`src/rtl/bus_mm_pkg.sv`:
```
// bus_pkg: shared types and helpers for the bus_mm multi-master bus.
//   bus_state_t   : arbiter state (IDLE = no owner, BUSY = owner holds the bus)
//   BUS_AW/DW/... : default address/data/window widths
//   onehot_to_idx : one-hot (up to 8 bits) to binary index, used by the
//                   arbiter (winner -> owner) and the read mux (rsel -> slave)
package bus_pkg;

    typedef enum logic {
        IDLE = 1'b0,
        BUSY = 1'b1
    } bus_state_t;

    localparam int BUS_AW        = 16;
    localparam int BUS_DW        = 64;
    localparam int BUS_WIN_BITS  = 5;
    localparam int BUS_MAX_PORTS = 8;
    localparam int OWNER_W       = 3;

    // Input must be one-hot or zero; zero maps to index 0.
    function automatic logic [OWNER_W-1:0] onehot_to_idx(input logic [BUS_MAX_PORTS-1:0] oh);
        logic [OWNER_W-1:0] idx;
        idx = '0;
        for (int i = 0; i < BUS_MAX_PORTS; i++) begin
            if (oh[i]) begin
                idx = idx | OWNER_W'(i);
            end
        end
        return idx;
    endfunction

endpackage

```
`src/rtl/bus_mm_if.sv`:
```
// bus_mm_if: bundle of all master-side and slave-side bus signals.
// Modports are seen from the bus fabric:
//   master : fabric port facing the masters (req/wr/addr/dout in, grant/din out)
//   slave  : fabric port facing the slaves  (sel/wr/addr/din out, dout in)
// Master i uses bits [i*AW +: AW] / [i*DW +: DW]; slave k uses [k*DW +: DW].
interface bus_mm_if
    import bus_pkg::*;
#(
    parameter int NUM_M = 2,
    parameter int NUM_S = 2,
    parameter int AW    = BUS_AW,
    parameter int DW    = BUS_DW
) ();

    logic [NUM_M-1:0]    m_req;
    logic [NUM_M-1:0]    m_wr;
    logic [NUM_M*AW-1:0] m_addr;
    logic [NUM_M*DW-1:0] m_dout;
    logic [NUM_M-1:0]    m_grant;
    logic [DW-1:0]       m_din;

    logic [NUM_S-1:0]    s_sel;
    logic                s_wr;
    logic [AW-1:0]       s_addr;
    logic [DW-1:0]       s_din;
    logic [NUM_S*DW-1:0] s_dout;

    modport master (
        input  m_req, m_wr, m_addr, m_dout,
        output m_grant, m_din
    );

    modport slave (
        output s_sel, s_wr, s_addr, s_din,
        input  s_dout
    );

endinterface

```
`src/rtl/bus_mm_arbiter.sv`:
```
// bus_mm_arbiter: two-state arbiter owning the bus owner register and grant.
//   clk, reset_n : clock, asynchronous active-low reset
//   req          : per-master request
//   grant        : registered one-hot of the owner (zero when IDLE)
//   owner        : registered owner index
//   busy         : high in BUSY
// Policy macro BUS_RR_EN: defined -> round robin starting after the last
// owner; undefined -> fixed priority, lowest index wins.
module bus_mm_arbiter
    import bus_pkg::*;
#(
    parameter int NUM_M = 2
) (
    input  logic                clk,
    input  logic                reset_n,
    input  logic [NUM_M-1:0]    req,
    output logic [NUM_M-1:0]    grant,
    output logic [OWNER_W-1:0]  owner,
    output logic                busy
);

    bus_state_t         state, next_state;
    logic [OWNER_W-1:0] next_owner;
    logic [OWNER_W-1:0] pick_idx;
    logic [NUM_M-1:0]   pick_oh;
    logic [NUM_M-1:0]   next_grant;
    logic               owner_req;

`ifdef BUS_RR_EN
    int rr_dist;
    int rr_best;

    // Smallest distance from owner+1 (mod NUM_M) wins, so the last owner is
    // the farthest candidate and therefore lowest priority.
    always_comb begin
        pick_oh = '0;
        rr_dist = 0;
        rr_best = NUM_M;
        for (int i = 0; i < NUM_M; i++) begin
            if (req[i]) begin
                rr_dist = (i + NUM_M - int'(owner) - 1) % NUM_M;
                if (rr_dist < rr_best) begin
                    rr_best    = rr_dist;
                    pick_oh    = '0;
                    pick_oh[i] = 1'b1;
                end
            end
        end
    end
`else
    // Scanning downward lets the lowest requesting index overwrite the rest.
    always_comb begin
        pick_oh = '0;
        for (int i = NUM_M - 1; i >= 0; i--) begin
            if (req[i]) begin
                pick_oh    = '0;
                pick_oh[i] = 1'b1;
            end
        end
    end
`endif

    assign pick_idx  = onehot_to_idx(BUS_MAX_PORTS'(pick_oh));
    // grant is the owner's one-hot while BUSY, so it doubles as an owner mask.
    assign owner_req = |(req & grant);
    assign busy      = (state == BUSY);

    always_comb begin
        next_state = state;
        next_owner = owner;
        next_grant = '0;
        case (state)
            IDLE: begin
                if (|req) begin
                    next_state = BUSY;
                    next_owner = pick_idx;
                end
            end
            BUSY: begin
                if (!owner_req) begin
                    if (|req) begin
                        next_owner = pick_idx;
                    end else begin
                        next_state = IDLE;
                    end
                end
            end
            default: next_state = IDLE;
        endcase
        if (next_state == BUSY) begin
            for (int i = 0; i < NUM_M; i++) begin
                next_grant[i] = (next_owner == OWNER_W'(i));
            end
        end
    end

    always_ff @(posedge clk or negedge reset_n) begin
        if (!reset_n) begin
            state <= IDLE;
            owner <= '0;
            grant <= '0;
        end else begin
            state <= next_state;
            owner <= next_owner;
            grant <= next_grant;
        end
    end

endmodule

```
`src/rtl/bus_mm.sv`:
```
// bus_mm: parametrised multi-master, multi-slave shared bus.
//   clk, reset_n : clock, asynchronous active-low reset
//   mst          : master side (m_req, m_wr, m_addr, m_dout in; m_grant, m_din out)
//   slv          : slave side (s_sel, s_wr, s_addr, s_din out; s_dout in)
// Slave k window: BASE + k*2^WIN_BITS .. BASE + (k+1)*2^WIN_BITS - 1; accesses
// outside every window select nothing. Read data returns one cycle after the
// address through the registered select rsel.
// Optional macro BUS_RR_EN selects round-robin arbitration (default fixed priority).
module bus_mm
    import bus_pkg::*;
#(
    parameter int            NUM_M    = 2,
    parameter int            NUM_S    = 2,
    parameter int            AW       = BUS_AW,
    parameter int            DW       = BUS_DW,
    parameter int            WIN_BITS = BUS_WIN_BITS,
    parameter logic [AW-1:0] BASE     = '0
) (
    input  logic     clk,
    input  logic     reset_n,
    bus_mm_if.master mst,
    bus_mm_if.slave  slv
);

    logic [OWNER_W-1:0] owner;
    logic               busy;
    logic               wr_mux;
    logic [AW-1:0]      addr_mux;
    logic [DW-1:0]      din_mux;
    logic [AW-1:0]      offset;
    logic [AW-1:0]      window;
    logic [NUM_S-1:0]   sel;
    logic [NUM_S-1:0]   rsel;
    logic [OWNER_W-1:0] ridx;
    logic [DW-1:0]      rdata;

    bus_mm_arbiter #(.NUM_M(NUM_M)) u_arbiter (
        .clk     (clk),
        .reset_n (reset_n),
        .req     (mst.m_req),
        .grant   (mst.m_grant),
        .owner   (owner),
        .busy    (busy)
    );

    // The owner's request fields drive the slaves directly; nothing is latched.
    always_comb begin
        wr_mux   = 1'b0;
        addr_mux = '0;
        din_mux  = '0;
        if (busy) begin
            for (int i = 0; i < NUM_M; i++) begin
                if (owner == OWNER_W'(i)) begin
                    wr_mux   = mst.m_wr[i];
                    addr_mux = mst.m_addr[i*AW +: AW];
                    din_mux  = mst.m_dout[i*DW +: DW];
                end
            end
        end
    end

    // The >= BASE test gates the subtraction result, so a wrapped offset
    // below BASE never selects a slave.
    always_comb begin
        sel    = '0;
        offset = addr_mux - BASE;
        window = offset >> WIN_BITS;
        if (busy && (addr_mux >= BASE)) begin
            for (int k = 0; k < NUM_S; k++) begin
                if (window == AW'(k)) begin
                    sel[k] = 1'b1;
                end
            end
        end
    end

    always_ff @(posedge clk or negedge reset_n) begin
        if (!reset_n) begin
            rsel <= '0;
        end else begin
            rsel <= sel;
        end
    end

    always_comb begin
        ridx  = onehot_to_idx(BUS_MAX_PORTS'(rsel));
        rdata = '0;
        if (|rsel) begin
            for (int k = 0; k < NUM_S; k++) begin
                if (ridx == OWNER_W'(k)) begin
                    rdata = slv.s_dout[k*DW +: DW];
                end
            end
        end
    end

    assign slv.s_sel  = sel;
    assign slv.s_wr   = wr_mux;
    assign slv.s_addr = addr_mux;
    assign slv.s_din  = din_mux;
    assign mst.m_din  = rdata;

endmodule

```
`src/flat_wrapper.sv`:
```
// flat-port wrapper written by rule: the top's interface ports become plain ports
module bus_mm_flat import bus_pkg::*;
#(
    parameter int            NUM_M    = 2,
    parameter int            NUM_S    = 2,
    parameter int            AW       = BUS_AW,
    parameter int            DW       = BUS_DW,
    parameter int            WIN_BITS = BUS_WIN_BITS,
    parameter logic [AW-1:0] BASE     = '0
)
  (clk, reset_n, mst_m_req, mst_m_wr, mst_m_addr, mst_m_dout, mst_m_grant, mst_m_din, slv_s_sel, slv_s_wr, slv_s_addr, slv_s_din, slv_s_dout);
  bus_mm_if #(.NUM_M(NUM_M), .NUM_S(NUM_S), .AW(AW), .DW(DW)) mst_i ();
  bus_mm_if #(.NUM_M(NUM_M), .NUM_S(NUM_S), .AW(AW), .DW(DW)) slv_i ();
  input  logic clk;
  input  logic reset_n;
  input wire logic [$bits(mst_i.m_req)-1:0] mst_m_req;
  input wire logic [$bits(mst_i.m_wr)-1:0] mst_m_wr;
  input wire logic [$bits(mst_i.m_addr)-1:0] mst_m_addr;
  input wire logic [$bits(mst_i.m_dout)-1:0] mst_m_dout;
  output wire logic [$bits(mst_i.m_grant)-1:0] mst_m_grant;
  output wire logic [$bits(mst_i.m_din)-1:0] mst_m_din;
  output wire logic [$bits(slv_i.s_sel)-1:0] slv_s_sel;
  output wire logic [$bits(slv_i.s_wr)-1:0] slv_s_wr;
  output wire logic [$bits(slv_i.s_addr)-1:0] slv_s_addr;
  output wire logic [$bits(slv_i.s_din)-1:0] slv_s_din;
  input wire logic [$bits(slv_i.s_dout)-1:0] slv_s_dout;
  assign mst_i.m_req = mst_m_req;
  assign mst_i.m_wr = mst_m_wr;
  assign mst_i.m_addr = mst_m_addr;
  assign mst_i.m_dout = mst_m_dout;
  assign mst_m_grant = mst_i.m_grant;
  assign mst_m_din = mst_i.m_din;
  assign slv_s_sel = slv_i.s_sel;
  assign slv_s_wr = slv_i.s_wr;
  assign slv_s_addr = slv_i.s_addr;
  assign slv_s_din = slv_i.s_din;
  assign slv_i.s_dout = slv_s_dout;
  bus_mm #(.NUM_M(NUM_M), .NUM_S(NUM_S), .AW(AW), .DW(DW), .WIN_BITS(WIN_BITS), .BASE(BASE)) u_core (.clk(clk), .reset_n(reset_n), .mst(mst_i), .slv(slv_i));
endmodule
```
`config.mk`:
```
export PLATFORM = asap7
export DESIGN_NAME = bus_mm_flat
export DESIGN_NICKNAME = d
export VERILOG_FILES = /design/src/rtl/bus_mm_pkg.sv /design/src/rtl/bus_mm_if.sv /design/src/rtl/bus_mm_arbiter.sv /design/src/rtl/bus_mm.sv /design/src/flat_wrapper.sv
export SDC_FILE = /design/constraint.sdc
export NUM_CORES = 1
export LEC_CHECK = 0
export BUFFER_PORTS_ARGS = -buffer_cell BUFx2_ASAP7_75t_R
export CAP_MARGIN = 15
export CORE_AREA = 1 1 14.1 14.3
export CORNER = TC
export CTS_CLUSTER_SIZE = 10
export DETAILED_ROUTE_END_ITERATION = 12
export DIE_AREA = 0 0 15.1 15.3
export GPL_ROUTABILITY_DRIVEN = 0
export PLACE_DENSITY = 0.7
export SYNTH_ARGS = -nofsm -noshare
export SYNTH_HDL_FRONTEND = slang
export SYNTH_SLANG_ARGS = --single-unit
```
`constraint.sdc`:
```
# times in ps, capacitances in fF
create_clock -name clk -period 320 [get_ports clk]
set_input_delay 64 -clock clk [delete_from_list [all_inputs] [get_ports clk]]
set_output_delay 64 -clock clk [all_outputs]
set_load 0.5 [all_outputs]
```
== Word-level counts from Yosys, hierarchy flattened ==
Cells that the tools add are included.

* Multiplexer cells: 26
* Equality and inequality tests: 4
* Reductions and logical operators: 7
* Bitwise logic cells: 2

{| class="wikitable"
|+ Operators with widths
! kind !! number
|-
| 64-bit 2-to-1 mux || 6
|-
| 16-bit 2-to-1 mux || 3
|-
| 16-bit logical NOT || 1
|-
| 11-bit by 1-bit == test with 1-bit output, second input constant || 1
|-
| 3-bit logical NOT || 3
|-
| 1-bit 2-to-1 mux || 9
|-
| 2-bit 2-to-1 mux || 4
|-
| 3-bit by 1-bit == test with 1-bit output, second input constant || 2
|-
| 3-bit 2-to-1 mux || 2
|-
| 3-bit one-hot mux with 2 select lines || 1
|-
| 2-bit OR reduction || 3
|-
| 2-bit bitwise AND || 1
|-
| 1-bit one-hot mux with 2 select lines || 1
|-
| 1-bit == test, second input constant || 1
|-
| 1-bit inverter || 1
|}

* Output and inout bits: 149
* Flip-flop bits (word level): 8
* Logic and storage cells: 43
* Input port bits: 294

== Longest topological paths before layout ==
Gate-level depths: netlist (run 1).

* Word-level depth: 8
* Mapped depth: 6
* Gate-level depth less buffers: 6

== By module ==
Synthesis (run 1) repeated with hierarchy kept, for this count alone.

* Cell total of the unflattened synthesis: 329
* Area, all modules: 36.333 µm²

{| class="wikitable"
|+ By module, submodules not included
! module !! instances !! area each (µm²) !! sequential area each (µm²) !! cells each
|-
| bus_mm || 1 || 31.989 || 0.758 || 299
|-
| bus_mm_arbiter || 1 || 4.345 || 2.274 || 30
|}

== Worst setup path after synthesis (run 1) ==
Ideal clock, no wire load.

* Kind: register to output
* Start point: register u_core.u_arbiter.owner[0]
* End point: output slv_s_sel[1]
* Required time: 256.0 ps
* Slack: 20.8 ps
* Path buffers: 1
* Arrival time: 235.2 ps
* Stages on the path, launching flop included: 7
* Cell sequence: DFFASRHQNx1 > BUFx6f > AND2x2 > AO21x1 > OAI21x1 > AND4x1 > AND5x2

* Longest elaborated chain between the ends: 7
* Elaborated cells between the ends (all ways): 8
* Those cells by class: eq/ne (2); mux (5); reduce/logical (1)

{| class="wikitable"
|+ RTL lines
! what !! line !! source
|-
| start, declared || bus_mm_arbiter.sv:18 || <nowiki>output logic [OWNER_W-1:0] owner,</nowiki>
|-
| start signal, assigned || bus_mm_arbiter.sv:104 || <nowiki>owner <= next_owner;</nowiki>
|-
| 3-bit logical NOT || bus_mm.sv:53 || <nowiki>if (owner == OWNER_W'(i)) begin</nowiki>
|-
| 16-bit 2-to-1 mux || bus_mm.sv:53 ||
|-
| 16-bit 2-to-1 mux (*) || bus_mm.sv:53 ||
|-
| 16-bit 2-to-1 mux (*) || bus_mm.sv:51 || <nowiki>if (busy) begin</nowiki>
|-
| 11-bit by 1-bit == test with 1-bit output (*) || bus_mm.sv:70 || <nowiki>if (window == AW'(k)) begin</nowiki>
|-
| 1-bit 2-to-1 mux (*) || bus_mm.sv:70 ||
|-
| 2-bit 2-to-1 mux (*) || bus_mm.sv:68 || <nowiki>if (busy && (addr_mux >= BASE)) begin</nowiki>
|-
| end, declared || flat_wrapper.sv:22 || <nowiki>output wire logic [$bits(slv_i.s_sel)-1:0] slv_s_sel;</nowiki>
|}

Every way passes the cells marked *; elsewhere a longest branch is shown, timed or not.

== Final worst setup path (run 1) ==
* Start point: register u_core.u_arbiter.owner[0]
* End point: output slv_s_din[40]

* Longest elaborated chain between the ends: 4
* Elaborated cells between the ends (all ways): 5
* Those cells by class: eq/ne (1); mux (3); reduce/logical (1)

{| class="wikitable"
|+ RTL lines
! what !! line !! source
|-
| 3-bit logical NOT || bus_mm.sv:53 ||
|-
| 64-bit 2-to-1 mux || bus_mm.sv:53 ||
|-
| 64-bit 2-to-1 mux (*) || bus_mm.sv:53 ||
|-
| 64-bit 2-to-1 mux (*) || bus_mm.sv:51 ||
|-
| end, declared || flat_wrapper.sv:25 || <nowiki>output wire logic [$bits(slv_i.s_din)-1:0] slv_s_din;</nowiki>
|}

Marked as above.

==> metrics.md, run 1 <==
| Metric | Value |
|---|---|
| Clock Sinks | 8 |
| Mapped Cells | about 390 |
| YS warnings | 1 |
| Simple-Gate Fraction of Synth Area | 39.18% |
| Crit-path cells | BUFx6f > INVx3 > AND2x2 > BUFx10 > AO22x2 > AND2x2 > BUFx2 |
| Root Buffer | BUFx4 |
| CTS clk-pin slew, worst paths | 13 ps |
| Share of post-route cells with drive strength above 1 | 70.74% |
| DR vias/cell | around 6.3 |
| Via count of the routed design | approximately 5700 |
| Post-layout min period | between 300 and 400 ps |
| Worst Setup Slack, final | -46.24 ps |
| Post-synthesis xor/xnor area fraction | 0% |
| CP delay by family, top | buffers and inverters |
| Die area | ~230 sq um |
| TNS Setup | -2425 ps |
| Stages on the worst setup path | 7 |
| Max H-tree Level | 1 |
| Worst-case clock buffer depth | 2 |
| NumNets Final | 1106 |
| Setup Skew | approximately 1 ps |
| Startpoint types | register |
| Largest net degree at the start of global routing | 73 |
| Max-slew violations | 0 |
| Crit-path slowest cell | DFFASRHQNx1 |
| Adder-cell area share of the yosys netlist | 0% |
| Hold Buf Count CTS | 0 |
| Seq/Total Area, Yosys | around 8% |
| Post-synthesis compound-gate area fraction | between 40% and 50% |
| Reg2Reg Depth | 6 |
| Hold Path Class | primary input to asynchronous set/reset pin |
| # port buffers | around 440 |
| Non-filler cells, final | 906 |
| #FFs+latches synth | 8 |
| Congestion Overflow GR | 0 |
| Final wirelength | 2043 um |
| ANT cells | 0 |
| Most frequent cells in the layout | BUFx2 (440), AND2x2 (91), AO21x1 (75) |
| Placed cell count | 900 |
| FF-to-FF setup slack | roughly 70 ps |
| Slew HR | around 67% |
| Max stage delay on crit path | 58 ps |
| Leading cell type in the layout, fill and taps excluded | BUFx2 |
| Max VDD drop | between 1 and 1.5 mV |
| CP Class | register to output port |
| Remaining antenna violation count | 0 |
| Num ports | between 400 and 500 |
| Initial Util | approximately 23% |
| R2R Path End | u_core.rsel[1] |
| Drt drc | 0 |
| Die Height | 15.30 um |
| CTS buffer count | 3 |
| Cell Area, Synth | approximately 39 sq um |
| Reg-to-reg startpoint | u_core.u_arbiter.owner[0] |
| Critical Path Start | u_core.u_arbiter.owner[0] |
| First drt pass iteration count | 4 |
| Ys flop type | DFFASRHQNx1 |
| CP required | about 260 ps |
| Rows | 48 |
| Cell Pwr Density | about 4600 nW/um^2 |
| Fmax | about 2700 MHz |
| Failing checks | negative setup slack |
| Final period util | 114.4% |
| Leak Pwr | around 71 nW |
| WL/cell | around 2.3 um |
| Core area | approximately 170 sq um |
| Max Cap Viol | 0 |
| Layout area overhead | 89.16% |
| Die width | between 15 and 20 um |
| Clock latency on the worst-skew pair | 46 ps |
| Final hold vios | 0 |
| Number of global-route vias before repair | 5571 |
| Gr usage total | approximately a tenth |
| First-pass GRT wire length | between 2000 and 3000 um |
| Fillers | just over 900 |
| Post-synth cell types | 23 |
| 1st-iter DRT viols | around 120 |
| RSZ-0062 raised after global routing | true |
| CP Buf/Inv Count | 4 |
| Crit end category | output port |
| Worst-path fanout max | 46 |
| Status | finished with violations |
| Async set-reset flop share out of synthesis | 100.0% |
| CP arrival | about 300 ps |
| Dpl hpwl | 1785 um |
| Crit-path most repeated cell | AND2x2 |
| Synthesized area per cell | roughly 0.1 sq um |
| CTS tree | done |
| Pin slew with the least headroom to its limit | between 100 and 150 ps |
| Largest family of logic cells by synthesized area | compound AO/OA/AOI/OAI gates |
| Setup-failing EPs final | roughly 70 |
power breakdown:
group          switching [mW]  internal, mW  leakage [nW]
Clock                 0.00995        0.0168         0.358
Sequential            0.00107        0.0230          1.27
Combinational           0.106         0.182          69.5
Total                   0.117         0.222          71.1
repair_timing:
item                                    4_1_cts  5_1_grt
setup buffers                                 1        2
endpoints found under the setup margin       75       80
pin swaps                                     0        5
resized for setup                             8        9
endpoints found under the hold margin         0        0
cloned                                        0        0
cell type report:
class	instances	area [sq um]	share of cell area [%]
timing repair buffer	459	34.44	46.82
inverter	8	0.4520	0.6145
tap	96	2.799	3.806
tie	8	0.3499	0.4757
multi-input combinational	324	32.18	43.75
sequential	8	3.033	4.123
clock buffer	3	0.3062	0.4163
registers in the layout, indices dropped and copies added (netlist names):
| name | cells |
|---|---|
| u_core.u_arbiter.busy | 1 |
| u_core.rsel | 2 |
| u_core.u_arbiter.grant | 2 |
| u_core.u_arbiter.owner | 3 |
metal layers:
| layer | track usage, % | routed length, um |
|---|---|---|
| M7 | 0 | 0 |
| M6 | 0 | 0 |
| M5 | 5.933 | 220 |
| M4 | 8.979 | 462 |
| M3 | 16.88 | 771 |
| M2 | 17.84 | 589 |
worst reg2reg max path, delay by kind of cell (launching register included):
family                 cells  stage delay [ps]
buffers and inverters      1               27
AO/OA/AOI/OAI              2               40
AND/OR/NAND/NOR            3              108
flip-flops                 1               60
Yosys cell counts, types with 2 or more instances:
master       instances  area share (%)
AND2x2              91              20
AND2x4               2            0.75
AND3x1              67              15
AO21x1              75              17
AO22x1              71              24
BUFx2               41             7.7
DFFASRHQNx1          8             7.8
INVx1                5            0.56
INVx2                3            0.45
NAND2x1              2            0.45
NOR2x1               3            0.67
OA211x2              2            0.60
OAI21x1              4             1.2
OR2x2                2            0.45
kinds of logic (layout without fill, tap and decap cells):
logic type | Yosys count | count (layout)
other cells | 1 | 8
simple gates | 170 | 170
buf+inv | 52 | 470
compound gates | 154 | 154
flops | 8 | 8
worst max-delay path by stage:
stage / endpoint / slack, ps
floorplan: slv_s_sel[1] / 21
global placement: slv_s_sel[1] / 9
detailed placement: slv_s_sel[1] / 6
CTS: slv_s_sel[1] / -42
global route: slv_s_sel[1] / -51
finish: slv_s_din[40] / -46
metrics by stage:
stage          setup WS (ps)  util [%]  power (mW)  hold WS (ps)  cell area (sq um)
2_1_floorplan          20.79         -      0.1779         42.84              39.19
3_3_place_gp           8.713     42.86      0.3073         62.80              72.59
3_5_place_dp           5.978     42.86      0.3081         63.87              72.59
4_1_cts               -42.16     43.23      0.3380         15.79              73.22
5_1_grt               -50.91     43.43      0.3551         14.95              73.56
6_report              -46.24     43.43      0.3390         15.32              73.56
(Power assumes the default switching activity.)
==> run 2, diff against run 1 <==
--- a/config.mk
+++ b/config.mk
@@ -7,11 +7,12 @@
 export LEC_CHECK = 0
 export BUFFER_PORTS_ARGS = -buffer_cell BUFx2_ASAP7_75t_R
 export CAP_MARGIN = 15
-export CORE_AREA = 1 1 14.1 14.3
+export CORE_ASPECT_RATIO = 1.25
+export CORE_MARGIN = 1
+export CORE_UTILIZATION = 23
 export CORNER = TC
 export CTS_CLUSTER_SIZE = 10
 export DETAILED_ROUTE_END_ITERATION = 12
-export DIE_AREA = 0 0 15.1 15.3
 export GPL_ROUTABILITY_DRIVEN = 0
 export PLACE_DENSITY = 0.7
 export SYNTH_ARGS = -nofsm -noshare
==> constraint.sdc (replaced) <==
# times in ps, capacitances in fF
create_clock -name clk -period 450 [get_ports clk]
set_input_delay 90 -clock clk [delete_from_list [all_inputs] [get_ports clk]]
set_output_delay 90 -clock clk [all_outputs]
set_load 0.5 [all_outputs]
==> run 2 against run 1 <==
Net effect: the run now ends clean; highest routed layer unchanged; core utilization increased by 0.53 points; power is 30% lower; final cell count up 0.44%; non-clock buffer count fell by 6.
==> metrics.md, run 2 (synthesis results as in run 1) <==
| Metric | Value |
|---|---|
| Hold Buf Count CTS | 0 (unchanged) |
| NumNets Final | 1100 (was 1106) |
| Num ports | 443 (unchanged) |
| Pin slew with the least headroom to its limit | 191.3 ps (was 105.9 ps) |
| Non-filler cells, final | 910 (was 906) |
| Setup Skew | 1.273 ps (was 0.9831 ps) |
| CP arrival | 336 ps (was 302 ps) |
| CTS tree | done (unchanged) |
| 1st-iter DRT viols | 144 (was 122) |
| Die width | 13.63 um (was 15.10 um) |
| Hold Path Class | primary input to asynchronous set/reset pin (unchanged) |
| Setup-failing EPs final | 0 (was 72) |
| Max-slew violations | 0 (unchanged) |
| Rows | 53 (was 48) |
| Drt drc | 0 (unchanged) |
| Cell Pwr Density | 3255 nW/um^2 (was 4609 nW/um^2) |
| Dpl hpwl | 1746 um (was 1785 um) |
| Status | finished clean (was finished with violations) |
| Leak Pwr | 68.21 nW (was 71.09 nW) |
| FF-to-FF setup slack | 185 ps (was 68 ps) |
| ANT cells | 0 (unchanged) |
| Most frequent cells in the layout | BUFx2 (442), AND2x2 (91), AO21x1 (75) (was BUFx2 (440), AND2x2 (91), AO21x1 (75)) |
| Die Height | 16.54 um (was 15.30 um) |
| Post-layout min period | 425.9 ps |
| Clock latency on the worst-skew pair | 46 ps (about the same) |
| Multi-input gate area | 32.08 sq um (was 32.18 sq um) |
| DR vias/cell | 6.325 (was 6.298) |
| Largest net degree at the start of global routing | 73 (unchanged) |
| Initial Util | 23.51% (was 22.96%) |
| Clock Sinks | 8 (unchanged) |
| Crit-path most repeated cell | AND2x2 (unchanged) |
| Crit-path slowest cell | DFFASRHQNx1 (unchanged) |
| RSZ-0062 raised after global routing | false (was true) |
| CP required | 360 ps (was 256 ps) |
| CP delay by family, top | simple AND/OR/NAND/NOR gates (was buffers and inverters) |
| Placed cell area | 72.07 sq um (was 72.59 sq um) |
| Congestion Overflow GR | 0 (unchanged) |
| WL/cell | 2.235 um (was 2.255 um) |
| CTS clk-pin slew, worst paths | 13 ps (about the same) |
| Share of post-route cells with drive strength above 1 | 69.65% (was 70.74%) |
| CP Class | register to output port (unchanged) |
| Final hold vios | 0 (unchanged) |
| Root Buffer | BUFx4 (unchanged) |
| Final period util | 94.64% |
| PnR Total Power | 0.2366 mW (was 0.3390 mW) |
| Leading cell type in the layout, fill and taps excluded | BUFx2 (unchanged) |
| Worst-case clock buffer depth | 2 (unchanged) |
| Core area | 165.4 sq um (was 169.4 sq um) |
| Largest regs | u_core.u_arbiter.owner (3), u_core.rsel (2), u_core.u_arbiter.grant (2) (unchanged) |
| Final Hold Slack | 40.36 ps (was 15.32 ps) |
| Finished Cell Area | 72.70 sq um (was 73.56 sq um) |
| Reg-to-reg startpoint | u_core.u_arbiter.owner[0] (unchanged) |
| Startpoint types | register (unchanged) |
| Max stage delay on crit path | 71 ps (was 58 ps) |
| Reg2Reg Depth | 7 (was 6) |
| Max FFs per register | 3 (unchanged) |
| # port buffers | 442 (unchanged) |
| Fillers | 893 (was 935) |
| TNS Setup | 0 ps (was -2425 ps) |
| Final wirelength | 2034 um (was 2043 um) |
| Crit end category | output port (unchanged) |
| Slew HR | 40.22% (was 66.89%) |
| First drt pass iteration count | 4 (unchanged) |
| Post-CTS setup buffers | 0 (was 1) |
| CTS buffer count | 3 (unchanged) |
| CP Buf/Inv Count | 2 (was 4) |
| Fmax | roughly 2300 MHz |
| Most flops, register | u_core.u_arbiter.owner (unchanged) |
| First-pass GRT wire length | 2860 um (was 2922 um) |
| Worst-path fanout max | 55 (was 46) |
| Max VDD drop | 0.8837 mV (was 1.239 mV) |
| Placed cell count | 904 (was 900) |
| R2R Path End | u_core.rsel[1] (unchanged) |
| Max H-tree Level | 1 (unchanged) |
| Max Cap Viol | 0 (unchanged) |
| Layout area overhead | 86.95% (was 89.16%) |
| Gr usage total | 9.945% (was 9.938%) |
| Via count of the routed design | 5756 (was 5706) |
| Number of gates resized after CTS | 0 (was 8) |
| Register area | 3.033 sq um (unchanged) |
| Die area | 225.4 sq um (was 231.0 sq um) |
| Number of global-route vias before repair | 5374 (was 5571) |
| Remaining antenna violation count | 0 (unchanged) |
| Crit-path cells | AND2x4 > AND2x2 > BUFx6f > AO22x1 > AND2x2 > BUFx2 (was BUFx6f > INVx3 > AND2x2 > BUFx10 > AO22x2 > AND2x2 > BUFx2) |
==> run 2: cell types whose count changed in the layout (fill, tap and decap cells not counted) <==
cell / delta
INVx2: +2
AO22x2: -7
AO22x1: +7
BUFx3: -3
BUFx2: +2
INVx3: -2
BUFx6f: -2
BUFx10: -3
==> run 2: metal layers <==
metal | wire length (um) | global-route usage (%) | share of wire [%] | vias to the layer above
M1 | - | - | - | 2234
M2 | 576 | 18.46 | 28 | 2631
M3 | 805 | 17.66 | 40 | 667
M4 | 462 | 8.327 | 23 | 224
M5 | 190 | 5.109 | 9.3 | 0
M6 | 0 | 0 | 0 | 0
M7 | 0 | 0 | 0 | -
==> run 2: area by class of cell <==
class,instances,share of cell area [%]
timing repair buffer,453,45.97
multi-input combinational,324,44.12
tap,106,4.252
sequential,8,4.172
inverter,8,0.5816
tie,8,0.4813
clock buffer,3,0.4212
==> run 2: worst register-to-register path, stage delays in order, from the launching register on <==
cell	delay [ps]
DFFASRHQNx1	60
BUFx6f	26
BUFx3	22
AND2x2	19
AO21x1	25
OAI21x1	15
AND4x1	36
AND5x2	44
==> run 2: through the flow <==
step	worst slack (ps)	utilization [%]
after floorplan	124.8	-
after global placement	57.08	43.58
after detailed placement	53.46	43.58
after CTS	2.691	43.77
after global routing	14.67	43.96
final	24.13	43.96
==> run 2: worst max path at each step <==
stage / endpoint / start / cells after the start
floorplan: slv_s_sel[1] / u_core.u_arbiter.owner[0] / 6
global placement: slv_s_addr[1] / u_core.u_arbiter.owner[0] / 6
detailed placement: slv_s_addr[1] / u_core.u_arbiter.owner[0] / 6
CTS: slv_s_addr[1] / u_core.u_arbiter.owner[0] / 6
global route: slv_s_addr[1] / u_core.u_arbiter.owner[1] / 6
finish: slv_s_din[18] / u_core.u_arbiter.owner[2] / 6
==> run 2: where the power goes <==
group          switching [mW]  internal [mW]  leakage [nW]
Clock                 0.00713         0.0119         0.358
Combinational          0.0742          0.126          66.6
Sequential           0.000832         0.0164          1.27
==> run 3, diff against run 2 <==
==> constraint.sdc (replaced) <==
# times in ps, capacitances in fF
create_clock -name clk -period 480 [get_ports clk]
set_input_delay 96 -clock clk [delete_from_list [all_inputs] [get_ports clk]]
set_output_delay 96 -clock clk [all_outputs]
set_load 0.5 [all_outputs]
==> run 3 against run 2 <==
Net effect: sequential cell count did not move; clock power decreased by 9%; first-iteration DRC count decreased by 23%; core utilization shrank 0.39 points; register-to-register slack improved by 30 ps; critical path depth did not move; largest power group unchanged; non-clock buffer count down 6; via count shrank 1.0%; count of clock-buffer cells in the layout is the same.
==> metrics.md, run 3 (synthesis results as in run 1) <==
| Metric | Value |
|---|---|
| Leak Pwr | 67.08 nW (was 68.21 nW) |
| DR vias/cell | 6.302 (was 6.325) |
| Max-slew violations | 0 (unchanged) |
| FF-to-FF setup slack | 216 ps (was 185 ps) |
| ANT cells | 0 (unchanged) |
| Die width | 13.63 um (unchanged) |
| Placed cell count | 901 (was 904) |
| Largest regs | u_core.u_arbiter.owner (3), u_core.rsel (2), u_core.u_arbiter.grant (2) (unchanged) |
| Clock Sinks | 8 (unchanged) |
| R2R Path End | u_core.rsel[1] (unchanged) |
| Via count of the routed design | 5697 (was 5756) |
| Remaining antenna violation count | 0 (unchanged) |
| RSZ-0062 raised after global routing | false (unchanged) |
| Dpl hpwl | 1749 um (was 1746 um) |
| Final wirelength | 2029 um (was 2034 um) |
| Cell Pwr Density | 3033 nW/um^2 (was 3255 nW/um^2) |
| NumNets Final | 1094 (was 1100) |
| Leading cell type in the layout, fill and taps excluded | BUFx2 (unchanged) |
| Post-CTS setup buffers | 0 (unchanged) |
| Final hold vios | 0 (unchanged) |
| Non-filler cells, final | 904 (was 910) |
| Root Buffer | BUFx4 (unchanged) |
| Worst Setup EP | slv_s_addr[0] (was slv_s_din[18]) |
| TNS Setup | 0 ps (unchanged) |
| Die area | 225.4 sq um (unchanged) |
| Finished Cell Area | 72.05 sq um (was 72.70 sq um) |
| Reg2Reg Depth | 6 (was 7) |
| Slew HR | 28.08% (was 40.22%) |
| Hold Path Class | primary input to asynchronous set/reset pin (unchanged) |
| Worst-case clock buffer depth | 2 (unchanged) |
| Initial Util | 23.51% (unchanged) |
| Status | finished clean (unchanged) |
| Number of global-route vias before repair | 5407 (was 5374) |
| Critical Path Start | u_core.u_arbiter.owner[0] (was u_core.u_arbiter.owner[2]) |
| # port buffers | 442 (unchanged) |
| Largest net degree at the start of global routing | 73 (unchanged) |
| CTS tree | done (unchanged) |
| M4 wire len | 484 um (was 462 um) |
| WL/cell | 2.244 um (was 2.235 um) |
| Most flops, register | u_core.u_arbiter.owner (unchanged) |
| Placed cell area | 71.75 sq um (was 72.07 sq um) |
| Max H-tree Level | 1 (unchanged) |
| Worst-path fanout max | 55 (unchanged) |
| Rows | 53 (unchanged) |
| Startpoint types | register (unchanged) |
| Final period util | a little over nine tenths |
| First-pass GRT wire length | 2869 um (was 2860 um) |
| Max VDD drop | 1.008 mV (was 0.8837 mV) |
| Layout area overhead | 85.30% (was 86.95%) |
| Clock latency on the worst-skew pair | 46 ps (about the same) |
| Fillers | 867 (was 893) |
| Most frequent cells in the layout | BUFx2 (442), AND2x2 (91), AO21x1 (75) (unchanged) |
| Wl on M2 | 555 um (was 576 um) |
| Share of post-route cells with drive strength above 1 | 69.42% (was 69.65%) |
| Pin slew with the least headroom to its limit | 230.1 ps (was 191.3 ps) |
| 1st-iter DRT viols | 111 (was 144) |
| CP Class | register to output port (unchanged) |
| Drt drc | 0 (unchanged) |
| Gr usage total | 10.01% (was 9.945%) |
| Setup Skew | 1.135 ps (was 1.273 ps) |
| Hold Buf Count CTS | 0 (unchanged) |
| Max Cap Viol | 0 (unchanged) |
| Post-layout min period | about 450 ps |
| Reg-to-reg startpoint | u_core.u_arbiter.owner[0] (unchanged) |
| Fmax | 2224 MHz |
| M3 routed WL | 794 um (was 805 um) |
| Setup-failing EPs final | 0 (unchanged) |
| CP arrival | 354 ps (was 336 ps) |
| Congestion Overflow GR | 0 (unchanged) |
| Num ports | 443 (unchanged) |
| Max FFs per register | 3 (unchanged) |
| Crit end category | output port (unchanged) |
| Multi-input gate area | 32.08 sq um (unchanged) |
| Register area | 3.033 sq um (unchanged) |
| CTS clk-pin slew, worst paths | 12 ps (was 13 ps) |
| CTS buffer count | 3 (unchanged) |
| CP required | 384 ps (was 360 ps) |
| Number of gates resized after CTS | 0 (unchanged) |
| Core area | 165.4 sq um (unchanged) |
| First drt pass iteration count | 4 (unchanged) |
| Die Height | 16.54 um (unchanged) |
[run 3: cell types whose count changed in the layout (fill, tap and decap cells not counted), sizes merged]
cell  change
BUF       -6
[run 3: critical path, cell delays in order, from the launching register on]
cell	delay, ps
DFFASRHQNx1	62
BUFx3	33
AND3x1	64
BUFx6f	41
AO22x1	41
AND2x2	21
BUFx2	18
[run 3: worst min path at each step]
stage                              start                        end  cells after the start
5_1_grt                          reset_n             u_core.rsel[0]                      1
3_5_place_dp   u_core.u_arbiter.owner[2]  u_core.u_arbiter.owner[2]                      1
4_1_cts                          reset_n  u_core.u_arbiter.grant[1]                      1
2_1_floorplan  u_core.u_arbiter.owner[2]  u_core.u_arbiter.owner[2]                      1
6_report                         reset_n  u_core.u_arbiter.grant[1]                      1
3_3_place_gp   u_core.u_arbiter.owner[2]  u_core.u_arbiter.owner[2]                      1
[run 3: layout make-up]
class,count,share of cell area [%]
Timing Repair Buffer,447,45.49
Multi-Input combinational cell,324,44.52
Tap cell,106,4.290
Sequential cell,8,4.209
Inverter,8,0.5868
Tie cell,8,0.4856
Clock buffer,3,0.4249
[run 3: stage by stage]
step	hold WS, ps	setup WS [ps]	total power, mW	utilization [%]
5_1_grt	48.29	20.97	0.2286	43.57
3_5_place_dp	65.19	90.74	0.2025	43.39
6_report	47.98	30.42	0.2185	43.57
3_3_place_gp	65.04	91.77	0.2021	43.39
2_1_floorplan	61.16	148.8	0.1186	-
4_1_cts	47.83	40.48	0.2204	43.57
[run 3: report_power, final]
group / internal [mW] / leakage (nW) / switching [mW] / total (mW)
Sequential: 0.0153 / 1.27 / 0.000856 / 0.0162
Clock: 0.0112 / 0.358 / 0.00610 / 0.0173
Combinational: 0.116 / 65.5 / 0.0690 / 0.185
[run 3: metal layers]
metal | global-route usage (%) | up-vias | part of all wire (%)
M6 | 0 | 0 | 0
M7 | 0 | - | 0
M1 | - | 2222 | -
M2 | 18.11 | 2563 | 27
M5 | 5.307 | 0 | 9.6
M4 | 8.903 | 231 | 24
M3 | 17.66 | 681 | 39
